===== config.mk =====
export PLATFORM = asap7
export DESIGN_NAME = xpt_nmi_sequencer
export DESIGN_NICKNAME = d
export VERILOG_FILES = /design/src/rtl/xpt_pkg.sv /design/src/rtl/nmi_edge_detect.sv /design/src/rtl/xpt_nmi_sequencer.sv
export SDC_FILE = /design/constraint.sdc
export NUM_CORES = 1
export LEC_CHECK = 0
export BUFFER_PORTS_ARGS = -buffer_cell BUFx2_ASAP7_75t_R
export CELL_PAD_IN_SITES_DETAIL_PLACEMENT = 0
export CELL_PAD_IN_SITES_GLOBAL_PLACEMENT = 1
export CORE_UTILIZATION = 40
export CORNER = TC
export DETAILED_ROUTE_END_ITERATION = 7
export PLACE_DENSITY_LB_ADDON = 0.2
export SKIP_LAST_GASP = 1
export SLEW_MARGIN = 20
export SYNTH_ARGS = -nofsm -noshare
export SYNTH_HDL_FRONTEND = slang
export SYNTH_SLANG_ARGS = --single-unit

===== constraint.sdc =====
# times in ps, capacitances in fF
create_clock -name CLK -period 200 [get_ports CLK]
set_input_delay 20 -clock CLK [delete_from_list [all_inputs] [get_ports CLK]]
set_output_delay 20 -clock CLK [all_outputs]
set_load 0.5 [all_outputs]

===== src/rtl/xpt_pkg.sv =====
// Shared definitions for the XPT step counter / NMI sequencer slice.
// Optional feature macro used by this slice: XPT_NMI_SYNC_EN
// (adds a two-flop synchronizer in front of the NMI edge detector).
package xpt_pkg;

    // Width of the XPT step counter.
    localparam int XPT_W = 4;

    // Saturation value of the step counter.
    localparam logic [XPT_W-1:0] XPT_MAX = 4'hF;

    // Last step of the CNMI microsequence.
    localparam logic [XPT_W-1:0] XPT_CNMI_LAST = 4'd10;

    // CNMI sequencer state; the encoding doubles as the active-low notCNMI level.
    typedef enum logic {
        CNMI_ACTIVE = 1'b0,
        CNMI_IDLE   = 1'b1
    } cnmi_state_t;

    // Saturating increment of the step counter.
    function automatic logic [XPT_W-1:0] xpt_step(input logic [XPT_W-1:0] value);
        logic [XPT_W-1:0] result;
        if (value == XPT_MAX) begin
            result = value;
        end else begin
            result = value + 1'b1;
        end
        return result;
    endfunction

endpackage


===== src/rtl/nmi_edge_detect.sv =====
// Falling-edge detector for the active-low NMI pin.
// With XPT_NMI_SYNC_EN defined, the pin first passes through a two-flop
// synchronizer; otherwise it is treated as synchronous to clk.
// The output is a single-cycle pulse per high-to-low transition, so a pin
// held low never re-triggers. Every sample flop resets to 1, and the pulse
// is held off until the whole chain holds real pin samples, so a pin that
// is already low when reset releases does not count as an edge.
module nmi_edge_detect
    import xpt_pkg::*;
(
    input  logic clk,
    input  logic rst_n,
    input  logic nmi_n,
    output logic fall
);

`ifdef XPT_NMI_SYNC_EN
    // sync1, sync2, previous-sample
    localparam int CHAIN = 3;
`else
    // current-sample, previous-sample
    localparam int CHAIN = 2;
`endif

    // chain[0] is the newest sample, chain[CHAIN-1] the oldest.
    logic [CHAIN-1:0] chain;
    logic [CHAIN-1:0] armed;

    // Shift the pin into the sample chain and count off the flops that still hold reset values.
    always_ff @(posedge clk or negedge rst_n) begin
        if (!rst_n) begin
            chain <= '1;
            armed <= '0;
        end else begin
            chain <= {chain[CHAIN-2:0], nmi_n};
            armed <= {armed[CHAIN-2:0], 1'b1};
        end
    end

    assign fall = armed[CHAIN-1] & chain[CHAIN-1] & ~chain[CHAIN-2];

endmodule


===== src/rtl/xpt_nmi_sequencer.sv =====
// XPT step counter and NMI entry sequencer.
// Tracks the XPT microstep count, latches a pending NMI from pin edges,
// enters the CNMI sequence at instruction boundaries and maintains the
// CM1 and IFF1/IFF2 interrupt flags. Every output comes straight from a flop.
// Optional feature macro: XPT_NMI_SYNC_EN (synchronize notNMI, see nmi_edge_detect).
module xpt_nmi_sequencer
    import xpt_pkg::*;
(
    input  logic             CLK,
    input  logic             notRESET,
    input  logic             notNMI,
    input  logic             STEP,
    input  logic             INSTR_END,
    input  logic             PR_Reset_XPT,
    input  logic             P2_Set_CM1,
    input  logic             P2_Reset_CNMI,
    input  logic             CLR_CM1,
    input  logic             EI_Set_IFF,
    input  logic             DI_Reset_IFF,
    input  logic             RETN_Restore_IFF,
    output logic [XPT_W-1:0] XPT,
    output logic [XPT_W-1:0] notXPT,
    output logic             notCNMI,
    output logic             CM1,
    output logic             IFF1,
    output logic             IFF2,
    output logic             NMI_PEND
);

    cnmi_state_t      state_q;
    cnmi_state_t      state_d;
    logic             cnmi_entry;
    logic             nmi_fall;
    logic [XPT_W-1:0] xpt_d;

    nmi_edge_detect u_nmi_edge_detect (
        .clk   (CLK),
        .rst_n (notRESET),
        .nmi_n (notNMI),
        .fall  (nmi_fall)
    );

    // CNMI state register.
    always_ff @(posedge CLK or negedge notRESET) begin
        if (!notRESET) begin
            state_q <= CNMI_IDLE;
        end else begin
            state_q <= state_d;
        end
    end

    // CNMI next state: enter at a boundary with an NMI pending, leave on P2_Reset_CNMI.
    // A reset strobe coinciding with a boundary wins, which defers entry one cycle.
    always_comb begin
        state_d    = state_q;
        cnmi_entry = 1'b0;
        case (state_q)
            CNMI_IDLE: begin
                if (P2_Reset_CNMI) begin
                    state_d = CNMI_IDLE;
                end else if (INSTR_END && NMI_PEND) begin
                    state_d    = CNMI_ACTIVE;
                    cnmi_entry = 1'b1;
                end
            end
            CNMI_ACTIVE: begin
                if (P2_Reset_CNMI) begin
                    state_d = CNMI_IDLE;
                end
            end
        endcase
    end

    assign notCNMI = state_q;

    // Next step count: explicit reset, then CNMI entry, then saturating step.
    always_comb begin
        xpt_d = XPT;
        if (PR_Reset_XPT) begin
            xpt_d = '0;
        end else if (cnmi_entry) begin
            xpt_d = '0;
        end else if (STEP) begin
            xpt_d = xpt_step(XPT);
        end
    end

    // Register the count and its complement together so they can never skew.
    always_ff @(posedge CLK or negedge notRESET) begin
        if (!notRESET) begin
            XPT    <= '0;
            notXPT <= XPT_MAX;
        end else begin
            XPT    <= xpt_d;
            notXPT <= ~xpt_d;
        end
    end

    // Pending NMI: a new edge always wins so an NMI arriving at entry or during CNMI is kept.
    always_ff @(posedge CLK or negedge notRESET) begin
        if (!notRESET) begin
            NMI_PEND <= 1'b0;
        end else if (nmi_fall) begin
            NMI_PEND <= 1'b1;
        end else if (cnmi_entry) begin
            NMI_PEND <= 1'b0;
        end
    end

    // M1 flag: set strobe has priority over clear.
    always_ff @(posedge CLK or negedge notRESET) begin
        if (!notRESET) begin
            CM1 <= 1'b1;
        end else if (P2_Set_CM1) begin
            CM1 <= 1'b1;
        end else if (CLR_CM1) begin
            CM1 <= 1'b0;
        end
    end

    // Interrupt flip-flops: CNMI entry saves IFF1 into IFF2, then DI, EI, RETN in that order.
    always_ff @(posedge CLK or negedge notRESET) begin
        if (!notRESET) begin
            IFF1 <= 1'b0;
            IFF2 <= 1'b0;
        end else if (cnmi_entry) begin
            IFF2 <= IFF1;
            IFF1 <= 1'b0;
        end else if (DI_Reset_IFF) begin
            IFF1 <= 1'b0;
            IFF2 <= 1'b0;
        end else if (EI_Set_IFF) begin
            IFF1 <= 1'b1;
            IFF2 <= 1'b1;
        end else if (RETN_Restore_IFF) begin
            IFF1 <= IFF2;
        end
    end

endmodule


## Word-level counts from Yosys, hierarchy flattened

Index checks and enable logic that the tools add are counted.

- Bits in registers: 17
- Input bits: 12
- Output and inout bits: 13
- Word-level logic and storage cells: 43

- $add $sub $neg: 1
- Eq/ne operators: 1
- Muxes and demuxes: 22
- Bitwise gates (word level): 5
- Reductions and logical operators: 5

Operators with widths:

| operator | count |
|---|---|
| 1-bit 2-to-1 mux | 17 |
| 4-bit 2-to-1 mux | 4 |
| 4-bit by 1-bit adder with 4-bit output, second input constant | 1 |
| 4-bit == test, second input constant | 1 |
| 4-bit NOT | 1 |
| 2-bit nonzero test | 2 |
| 4-bit nonzero test | 1 |
| 3-bit nonzero test | 1 |
| 1-bit bitwise AND | 2 |
| 1-bit NOT | 2 |
| 1-bit one-hot mux with 2 select lines | 1 |
| 1-bit logical AND | 1 |

## Logic depth before layout (Yosys ltp)

Gate-level depths: netlist (run 1).

- Depth after elaboration: 7
- Depth in mapped cells: 3
- Mapped depth without buffers: 3

## Cells and area by module

Synthesis (run 1) repeated with hierarchy kept, for this count alone.

- Cell total of the unflattened synthesis: 68
- Area total of the unflattened synthesis: 11.066 µm²

By module, submodules not included:

| module | times used | cells each | area an instance (µm²) | sequential area each (µm²) |
|---|---|---|---|---|
| xpt_nmi_sequencer | 1 | 60 | 9.083 | 4.928 |
| nmi_edge_detect | 1 | 8 | 1.983 | 1.516 |

## Worst setup path after synthesis (run 1)

Ideal clock, no wire load.

- Path type: flip-flop to flip-flop
- From: reg XPT[3]
- To: reg XPT[0]
- Library setup time: 26.7 ps
- Arrival: 148.2 ps
- Data required time: 173.3 ps
- Setup slack: 25.1 ps
- Stages on the path, launching flop included: 4
- Buffers on the path: 0
- Clock period less this slack: 174.9 ps
- Cell sequence: DFFASRHQNx1 OR2x2 OA211x2 NOR3x1

- Longest elaborated chain between the ends: 5

RTL lines:

| element | line | source |
|---|---|---|
| start, declared | xpt_nmi_sequencer.sv:21 | `output logic [XPT_W-1:0] XPT,` |
| start signal, assigned | xpt_nmi_sequencer.sv:94 | `XPT <= xpt_d;` |
| 4-bit == test | xpt_pkg.sv:24 | `if (value == XPT_MAX) begin` |
| 4-bit 2-to-1 mux | xpt_pkg.sv:24 |  |
| 4-bit 2-to-1 mux | xpt_nmi_sequencer.sv:83 | `end else if (STEP) begin` |
| 4-bit 2-to-1 mux | xpt_nmi_sequencer.sv:81 | `end else if (cnmi_entry) begin` |
| 4-bit 2-to-1 mux | xpt_nmi_sequencer.sv:79 | `if (PR_Reset_XPT) begin` |
| named net xpt_d[0] | xpt_nmi_sequencer.sv:34 | `logic [XPT_W-1:0] xpt_d;` |

The timed path passes the listed nets, and every way through them passes these cells.
A chain may end at the register's enable or synchronous reset.

## Worst setup path after layout (run 1)

- From: reg XPT[0]
- To: out XPT[0]

No word-level cell between the ends.

==> impl_metrics.tcl, run 1 <==
set metrics [dict create \
    cp-start-kind "flip-flop" \
    reg2reg_depth 3 \
    clock_latency_ps 44 \
    cp_data_arrival_time_ps 167 \
    finalClockSkew_ps 4.29 \
    power_density_nw_per_um2 12200 \
    power_w 0.000186 \
    syn_area_per_cell_um2 0.158 \
    p_int_w 0.000128 \
    fmax_mhz 5360 \
    switchingPower_w 0.0000575 \
    fin_hold_ws_ps 5.14 \
    place_ws_ps 22.4 \
    fin_crit_sh_pct 93.3 \
    synth_top_area_share_pct 59.9 \
    synthArstFlopShare_pct 100 \
    rsz0062_at_grt "no" \
    nets 135 \
    final_max_slew_viol_count 0 \
    pwr-share-seq_pct 50.0 \
    wl_per_cell_um 1.19 \
    fp-row-count 18 \
    ant_nets 0 \
    hold_end "IFF1" \
    synth_seq_cells 17 \
    grt_pass1_vias 831 \
    required_ps 180 \
    rr_startpoint "XPT[1]" \
    tritoncts "done" \
    area_growth_pct 41.9 \
    io_pins 25 \
    cts-buffers-inserted 3 \
    insertedDiodeCount 0 \
    gp_congestion 0.490 \
    drtIter0Drc 7 \
    grt_use_total_pct 5.07 \
    ir_worst_vdd_mv 4.34 \
    grt_max_degree 10 \
    rr_endpoint "notXPT[2]" \
    cts_htree_levels 1 \
    root_buffer "BUFx2" \
    hp-start "EI_Set_IFF" \
    period_minus_slack_ps 187 \
    slew_headroom_pct 82.2 \
    numPortBuffers 24 \
    fp.dieArea_um2 51.6 \
    vias_per_cell 5.06 \
    grt_pass1_wl_um 330 \
    nFillCells 142 \
    synth_largest_area_cell "DFFASRHQNx1" \
    postCtsSetupRepairBufs 0 \
    grt_overflow 0 \
    dp.cells 146 \
    setup_viol 0 \
    synth_cells 68 \
    layout.cells.non_filler 158 \
    drive_above_1_share_pct 41.0 \
    cap_violations 0 \
    cts_buffer_depth 2 \
    hp-class "in2reg" \
    finalWorstSetupSlack_ps 13.4 \
    setup_tns_ps 0 \
    die_x_um 7.19 \
    clk_pin_slew_ps 30 \
    seq_area_frac_synth_pct 59.9 \
    comb_power_share_pct 22.9 \
    yosysWarnings 1 \
    status "complete, no violations" \
    synth-main-ff-cell "DFFASRHQNx1" \
    drc_errors 0 \
    leakagePower_nw 9.52 \
    crit_fanout 5 \
    syn_area_um2 10.8 \
    initial_core_util_pct 43.2 \
    tightest_slew_ps 57.0 \
    reg2reg_slack_ps 18 \
    timing_worst_setup_path_type "reg2out" \
    die_h_um 7.19 \
    dr.pass1.iters 2 \
    clockPowerShare_pct 27.1 \
    hpwlAfterDp_um 144 \
    wl_um 188 \
    coreArea_um2 24.9 \
    switching_share_pct 30.9 \
    hold_violations 0 \
    vias 799 \
    ys_top_cells_by_area "DFFASRHQNx1 60%, INVx1 7.3%, NOR3x1 4.5%, AO21x1 3.3%, OA21x2 2.8%" \
    synth_cell_types 22 \
    whs_path_depth 2 \
    critPathCaptureType "primary output" \
    cts.sinks 17 \
]
-- through the flow --
step | util [%] | instance area, µm²
6_report | 61.2 | 15.3
4_1_cts | 61.2 | 15.3
3_3_place_gp | 57.7 | 14.4
3_5_place_dp | 57.7 | 14.4
5_1_grt | 61.2 | 15.3
2_1_floorplan | - | 11.5
-- layout make-up --
| type | count | area, µm² | area share [%] |
|---|---|---|---|
| tap | 36 | 1.05 | 6.88 |
| multi-input combinational | 29 | 3.30 | 21.6 |
| clock buffer | 4 | 0.292 | 1.91 |
| inverter | 21 | 0.977 | 6.40 |
| timing repair buffer | 33 | 2.42 | 15.9 |
| sequential | 17 | 6.44 | 42.2 |
| tie | 18 | 0.787 | 5.16 |
-- cells in the final DEF (no fill, tap or decap), types with 2 or more instances in the layout --
cell type,netlist,final
AND4x1,2,2
AO21x1,4,4
BUFx2,0,36
DFFASRHQNx1,17,17
INVx1,18,18
INVx2,2,2
NAND2x1,2,2
NOR3x1,3,3
OA211x2,2,2
OA21x2,3,3
OR3x1,2,2
OR4x1,2,2
TIEHIx1,1,18
-- how the worst max path moves through the flow --
stage          startpoint         to  cells after the start  slack [ps]
2_1_floorplan      XPT[3]     XPT[0]                      3          25
3_3_place_gp       XPT[1]  notXPT[2]                      3          26
3_5_place_dp       XPT[1]  notXPT[2]                      3          22
4_1_cts            XPT[3]     XPT[3]                      3          12
5_1_grt            XPT[0]     XPT[0]                      2           7
6_report           XPT[0]     XPT[0]                      2          13
-- timing repair --
action / CTS / global route
hold buffers: 8 / 0
resized for setup: 0 / 0
endpoints found under the hold margin: 20 / 0
-- power by group through the flow --
| stage | combinational, W | clock (W) | sequential (W) |
|---|---|---|---|
| floorplan | 0.0000241 | 0 | 0.0000951 |
| global placement | 0.0000397 | 0 | 0.0000955 |
| detailed placement | 0.0000399 | 0 | 0.0000956 |
| CTS | 0.0000428 | 0.0000517 | 0.0000931 |
| global route | 0.0000451 | 0.0000554 | 0.0000935 |
| finish | 0.0000426 | 0.0000505 | 0.0000930 |
-- worst max-delay path, stage by stage, from the launching register on --
cell	delay (ps)
DFFASRHQNx1	83
INVx3	18
BUFx2	20
-- metal layers --
layer / track usage, % / vias to the layer above / wire, µm
M4: 2.21 / 21 / 14
M3: 10.1 / 42 / 91
M6: 0 / 0 / 0
M1: - / 307 / -
M2: 9.19 / 429 / 65
M7: 0 / - / 0
M5: 3.52 / 0 / 16
-- cells in the mapped netlist (2+ instances only) --
cell          n
DFFASRHQNx1  17
NAND2x1       2
OR4x1         2
AND4x1        2
AO21x1        4
INVx1        18
INVx2         2
OR3x1         2
NOR3x1        3
OA21x2        3
OA211x2       2
-- cell families (layout without fill, tap and decap cells) --
| kind of cell | count (synthesis) | in the layout | share of synthesized area (%) |
|---|---|---|---|
| other | 1 | 18 | 0.407 |
| AO/OA/AOI/OAI | 13 | 13 | 14.6 |
| flip-flops | 17 | 17 | 59.9 |
| buffers and inverters | 21 | 58 | 9.08 |
| AND/OR/NAND/NOR | 16 | 16 | 16.0 |
-- state kept, by name, summed over array words and instances, names as in the netlist --
name,flops
u_nmi_edge_detect.chain,2
u_nmi_edge_detect.armed,2
CM1,1
NMI_PEND,1
notCNMI,1
XPT,4
notXPT,4
IFF2,1
IFF1,1
Note: power is estimated with default switching activity, not from simulation.
==> inputs of run 2 (changes only) <==
--- a/config.mk
+++ b/config.mk
@@ -6,7 +6,7 @@
 export NUM_CORES = 1
 export LEC_CHECK = 0
 export BUFFER_PORTS_ARGS = -buffer_cell BUFx2_ASAP7_75t_R
-export CELL_PAD_IN_SITES_DETAIL_PLACEMENT = 0
+export CELL_PAD_IN_SITES_DETAIL_PLACEMENT = 1
 export CELL_PAD_IN_SITES_GLOBAL_PLACEMENT = 1
 export CORE_UTILIZATION = 40
 export CORNER = TC
==> run 2 against run 1 <==
Non-clock buffer count unchanged. Hold slack got worse by 0.86 ps. Largest cell class unchanged. Core utilization unchanged. Worst setup slack got worse by 1.2 ps. Combinational power increased by 1%. Final cell count unchanged. Sequential power about the same. First-iteration DRC count increased to 2.7 times the previous value. Critical path depth increased by 1. Clock power increased by 1%. Largest power group unchanged.
==> impl_metrics.tcl, run 2 (synthesis gave the netlist of run 1 again) <==
set metrics [dict create \
    status "complete, no violations" \
    crit_chain "BUFx3 -> INVx1 -> BUFx2" \
    finalClockSkew_ps 3.16 \
    hpwlAfterDp_um 171 \
    setup_viol 0 \
    timing_worst_setup_path_type "reg2out" \
    crit_fanout 3 \
    cts_htree_levels 1 \
    nets 135 \
    wl_per_cell_um 1.39 \
    comb_power_share_pct 23.1 \
    initial_core_util_pct 43.2 \
    cap_violations 0 \
    area_growth_pct 41.9 \
    tightest_slew_ps 57.9 \
    wl_um 219 \
    cts_hold_buffers 8 \
    ir_worst_vdd_mv 4.29 \
    leakagePower_nw 9.52 \
    cp_data_arrival_time_ps 168 \
    finalWorstSetupSlack_ps 12.2 \
    layout_common_cells "36 x BUFx2, 18 x TIEHIx1, 18 x INVx1" \
    cts_buffer_depth 2 \
    place_ws_ps 22.5 \
    grt_use_total_pct 5.93 \
    clk_pin_slew_ps 29 \
    clock_latency_ps 44 \
    rsz0062_at_grt "no" \
    vias 794 \
    drive_above_1_share_pct 41.0 \
    slew_headroom_pct 81.9 \
    cts-resized-gates 0 \
    grt_max_degree 10 \
    grt_pass1_wl_um 377 \
    cts-buffers-inserted 3 \
    switching_share_pct 31.5 \
    drtIter0Drc 19 \
    grt_overflow 0 \
    ant_nets 0 \
    numPortBuffers 24 \
    fp.dieArea_um2 51.6 \
    required_ps 180 \
    fin_crit_sh_pct 93.9 \
    insertedDiodeCount 0 \
    critPathMaxStageDelay_ps 70 \
    final_max_slew_viol_count 0 \
    die_h_um 7.19 \
    io_pins 25 \
    dr.pass1.iters 2 \
    coreArea_um2 24.9 \
    cp-start-kind "flip-flop" \
    nFillCells 201 \
    root_buffer "BUFx2" \
    p_int_w 0.000128 \
    reg.largest.list "XPT x4, notXPT x4" \
    switchingPower_w 0.0000590 \
    critPathCaptureType "primary output" \
    fp-row-count 18 \
    gp_congestion 0.490 \
    vias_per_cell 5.03 \
    hold_violations 0 \
    setup_tns_ps 0 \
    clockPowerShare_pct 27.2 \
    fmax_mhz 5320 \
    tritoncts "done" \
    die_x_um 7.19 \
    grt_pass1_vias 858 \
    pwr-share-seq_pct 49.8 \
    cts.sinks 17 \
    hp-class "in2reg" \
    drc_errors 0 \
    period_minus_slack_ps 188 \
    final_common_cell "BUFx2" \
    power_density_nw_per_um2 12300 \
    postCtsSetupRepairBufs 0 \
    cpMaxStageDelayCell "DFFASRHQNx1" \
]
run 2: cell counts in the layout (fill, tap and decap cells not counted):
No cell type changed its count.
run 2: through the flow:
| step | instance area (µm²) | cells | power (W) | hold slack (ps) | utilization [%] |
|---|---|---|---|---|---|
| detailed placement | 14.4 | 146 | 0.000136 | 26.0 | 57.7 |
| global placement | 14.4 | 146 | 0.000135 | 25.5 | 57.7 |
| global route | 15.3 | 158 | 0.000194 | 1.89 | 61.2 |
| CTS | 15.3 | 158 | 0.000188 | 3.84 | 61.2 |
| finish | 15.3 | 158 | 0.000188 | 4.27 | 61.2 |
| floorplan | 11.5 | 85 | 0.000119 | -6.67 | - |
run 2: power by group through the flow:
stage               Sequential (W)  Clock (W)  Combinational [W]
global route             0.0000939  0.0000546          0.0000459
detailed placement       0.0000959          0          0.0000404
finish                   0.0000933  0.0000510          0.0000432
CTS                      0.0000934  0.0000516          0.0000434
floorplan                0.0000951          0          0.0000241
global placement         0.0000955          0          0.0000397
run 2: layer usage:
metal / GRT usage, % / routed length, µm
M2: 10.4 / 60
M3: 12.9 / 117
M4: 2.38 / 25
M5: 3.35 / 15
M6: 0 / 0
M7: 0 / 0
run 2: layout make-up:
| type | count | area, µm² | share of cell area (%) |
|---|---|---|---|
| well taps | 36 | 1.05 | 6.88 |
| clock buffers | 4 | 0.292 | 1.91 |
| inverters | 21 | 0.977 | 6.40 |
| tie cells | 18 | 0.787 | 5.16 |
| multi-input cells | 29 | 3.30 | 21.6 |
| flip-flops and latches | 17 | 6.44 | 42.2 |
| repair buffers | 33 | 2.42 | 15.9 |
run 2: path summary, 6_finish.rpt:
kind,start,end,slack (ps),cells past startpoint
min in group asynchronous,notRESET,notXPT[2],7,3
min reg2reg,u_nmi_edge_detect.armed[0],u_nmi_edge_detect.armed[1],44,1
max in group asynchronous,notRESET,XPT[0],134,4
max,XPT[3],XPT[3],12,3
min,EI_Set_IFF,IFF1,4,2
max reg2reg,XPT[1],notXPT[2],19,3
run 2: critical path, delay by kind of cell, from the launching register on:
kind                   cells  cell delay [ps]
DFF                        1               70
buffers and inverters      3               53
==> inputs of run 3 (changes only) <==
--- a/config.mk
+++ b/config.mk
@@ -16,4 +16,6 @@
 export SLEW_MARGIN = 20
 export SYNTH_ARGS = -nofsm -noshare
 export SYNTH_HDL_FRONTEND = slang
+export SYNTH_HIERARCHICAL = 1
+export SYNTH_MINIMUM_KEEP_SIZE = 0
 export SYNTH_SLANG_ARGS = --single-unit
==> run 3 against run 2 <==
Hold slack lost 0.19 ps. Combinational power grew 6.2%. Via count up 1.8%. Worst setup slack got worse by 0.18 ps. Register-to-register slack got worse by 2 ps. Final area increased by 3.1%. Clock-buffer cell count did not move. Critical path depth decreased by 1. Sequential cell count unchanged. Critical endpoint is now XPT[0]. Largest power group unchanged.
==> impl_metrics.tcl, run 3 <==
set metrics [dict create \
    hp-class "in2reg" \
    timing_worst_setup_path_type "reg2out" \
    area_growth_pct 42.2 \
    drtIter0Drc 8 \
    synth_cells 68 \
    tritoncts "done" \
    coreArea_um2 26.6 \
    crit_fanout 5 \
    seq_area_frac_synth_pct 58.2 \
    ant_nets 0 \
    initial_core_util_pct 41.6 \
    wl_um 225 \
    finalClockSkew_ps 3.80 \
    wl_per_cell_um 1.40 \
    cts_buffer_depth 2 \
    die_x_um 7.26 \
    clock_latency_ps 44 \
    switchingPower_w 0.0000619 \
    fp.dieArea_um2 52.7 \
    tightest_slew_ps 60.7 \
    nets 136 \
    synthArstFlopShare_pct 100 \
    nFillCells 199 \
    cts_htree_levels 1 \
    dr.pass1.iters 2 \
    p_int_w 0.000130 \
    ys_top_cells_by_area "DFFASRHQNx1 58%, INVx1 5.5%, NOR3x1 4.3%, AO21x1 3.2%, NOR3x2 2.6%" \
    comb_power_share_pct 23.9 \
    hpwlAfterDp_um 171 \
    fp-row-count 19 \
    postCtsSetupRepairBufs 0 \
    grt_use_total_pct 5.82 \
    gp_congestion 0.487 \
    cp-start-kind "flip-flop" \
    synth_top_area_share_pct 58.2 \
    layout_common_cells "38 x BUFx2, 18 x TIEHIx1, 17 x DFFASRHQNx1" \
    die_h_um 7.26 \
    vias_per_cell 5.02 \
    hold_violations 0 \
    cts-resized-gates 0 \
    pwr-share-seq_pct 49.4 \
    drive_above_1_share_pct 43.1 \
    drc_errors 0 \
    setup_viol 0 \
    setup_tns_ps 0 \
    switching_share_pct 32.2 \
    wl_m3_um 113 \
    yosysWarnings 33 \
    clk_pin_slew_ps 30 \
    cap_violations 0 \
    ir_worst_vdd_mv 4.95 \
    power_density_nw_per_um2 12200 \
    m4_length_um 21 \
    status "complete, no violations" \
    final_max_slew_viol_count 0 \
    synth_largest_area_cell "DFFASRHQNx1" \
    post-route-util_pct 59.2 \
    fin_crit_sh_pct 94.0 \
    synth_most_common_cell "DFFASRHQNx1" \
    multi_input_comb_area_um2 3.59 \
    synth_seq_cells 17 \
    wl_m2_um 76 \
    slew_headroom_pct 81.0 \
    final_common_cell "BUFx2" \
    cts-buffers-inserted 3 \
    numPortBuffers 24 \
    root_buffer "BUFx2" \
    cts_hold_buffers 10 \
    leakagePower_nw 9.80 \
    critPathCaptureType "primary output" \
    required_ps 180 \
    syn_area_per_cell_um2 0.163 \
    grt_pass1_vias 877 \
    grt_max_degree 10 \
    grt_overflow 0 \
    ys_top_cells_by_count "17 x DFFASRHQNx1, 14 x INVx1, 4 x AO21x1" \
    rsz0062_at_grt "no" \
    seqCellArea_um2 6.44 \
    period_minus_slack_ps 188 \
    cp_data_arrival_time_ps 168 \
    syn_area_um2 11.1 \
    synth-main-ff-cell "DFFASRHQNx1" \
    insertedDiodeCount 0 \
    vias 808 \
    synth_cell_types 23 \
    grt_pass1_wl_um 372 \
    cts.sinks 17 \
    io_pins 25 \
    fmax_mhz 5320 \
    reg.largest.list "XPT x4, notXPT x4" \
    clockPowerShare_pct 26.8 \
]
## run 3: cell type report
type | count | share of cell area (%)
Inverter | 19 | 6.02
Tap cell | 38 | 7.04
Clock buffer | 4 | 1.85
Timing Repair Buffer | 35 | 16.3
Multi-Input combinational cell | 30 | 22.8
Sequential cell | 17 | 41.0
Tie cell | 18 | 5.00
## run 3: final timing paths
check | slack, ps | cells after the start | endpoint | start
min in group asynchronous | 9 | 3 | notCNMI | notRESET
worst max-delay path | 12 | 2 | XPT[0] | XPT[0]
worst min register to register | 46 | 1 | u_nmi_edge_detect/armed[1] | u_nmi_edge_detect/armed[0]
worst max register to register | 17 | 3 | notXPT[2] | XPT[0]
worst min-delay path | 4 | 3 | notCNMI | INSTR_END
max in group asynchronous | 132 | 4 | XPT[0] | notRESET
## run 3: per-layer routing
layer  vias up  global-route usage, %  part of all wire (%)
M1         308                      -                     -
M2         446                   11.0                    34
M3          38                   11.8                    50
M4          16                   2.84                   9.3
M5           0                   3.07                   6.2
M6           0                      0                     0
M7           -                      0                     0
## run 3: power by group through the flow
stage | registers [W] | clock network, W | logic [W]
2_1_floorplan | 0.0000967 | 0 | 0.0000254
3_3_place_gp | 0.0000971 | 0 | 0.0000414
3_5_place_dp | 0.0000975 | 0 | 0.0000421
4_1_cts | 0.0000949 | 0.0000517 | 0.0000461
5_1_grt | 0.0000952 | 0.0000549 | 0.0000488
6_report | 0.0000949 | 0.0000514 | 0.0000459
## run 3: logic make-up (layout without fill, tap and decap cells)
kind of cell | Yosys count | count (layout) | synth area share [%]
buffers and inverters | 19 | 58 | 8.56
flip-flops | 17 | 17 | 58.2
AND/OR/NAND/NOR | 17 | 17 | 18.1
AO/OA/AOI/OAI | 13 | 13 | 14.4
other | 2 | 18 | 0.791
## run 3: metrics by stage
step                      hold slack [ps]  power (W)  setup WS (ps)  std cells  cell area (µm²)
after floorplan                     -6.67   0.000122           26.2         84             11.8
after global placement               25.4   0.000139           23.5        147             14.7
after detailed placement             25.9   0.000140           21.2        147             14.7
after CTS                            4.01   0.000193           12.2        161             15.7
after global routing                 3.61   0.000199           5.54        161             15.7
final                                4.09   0.000192           12.0        161             15.7
## run 3: critical path, stage by stage, from the launching register on
cell	delay [ps]
DFFASRHQNx1	85
INVx3	18
BUFx2	21
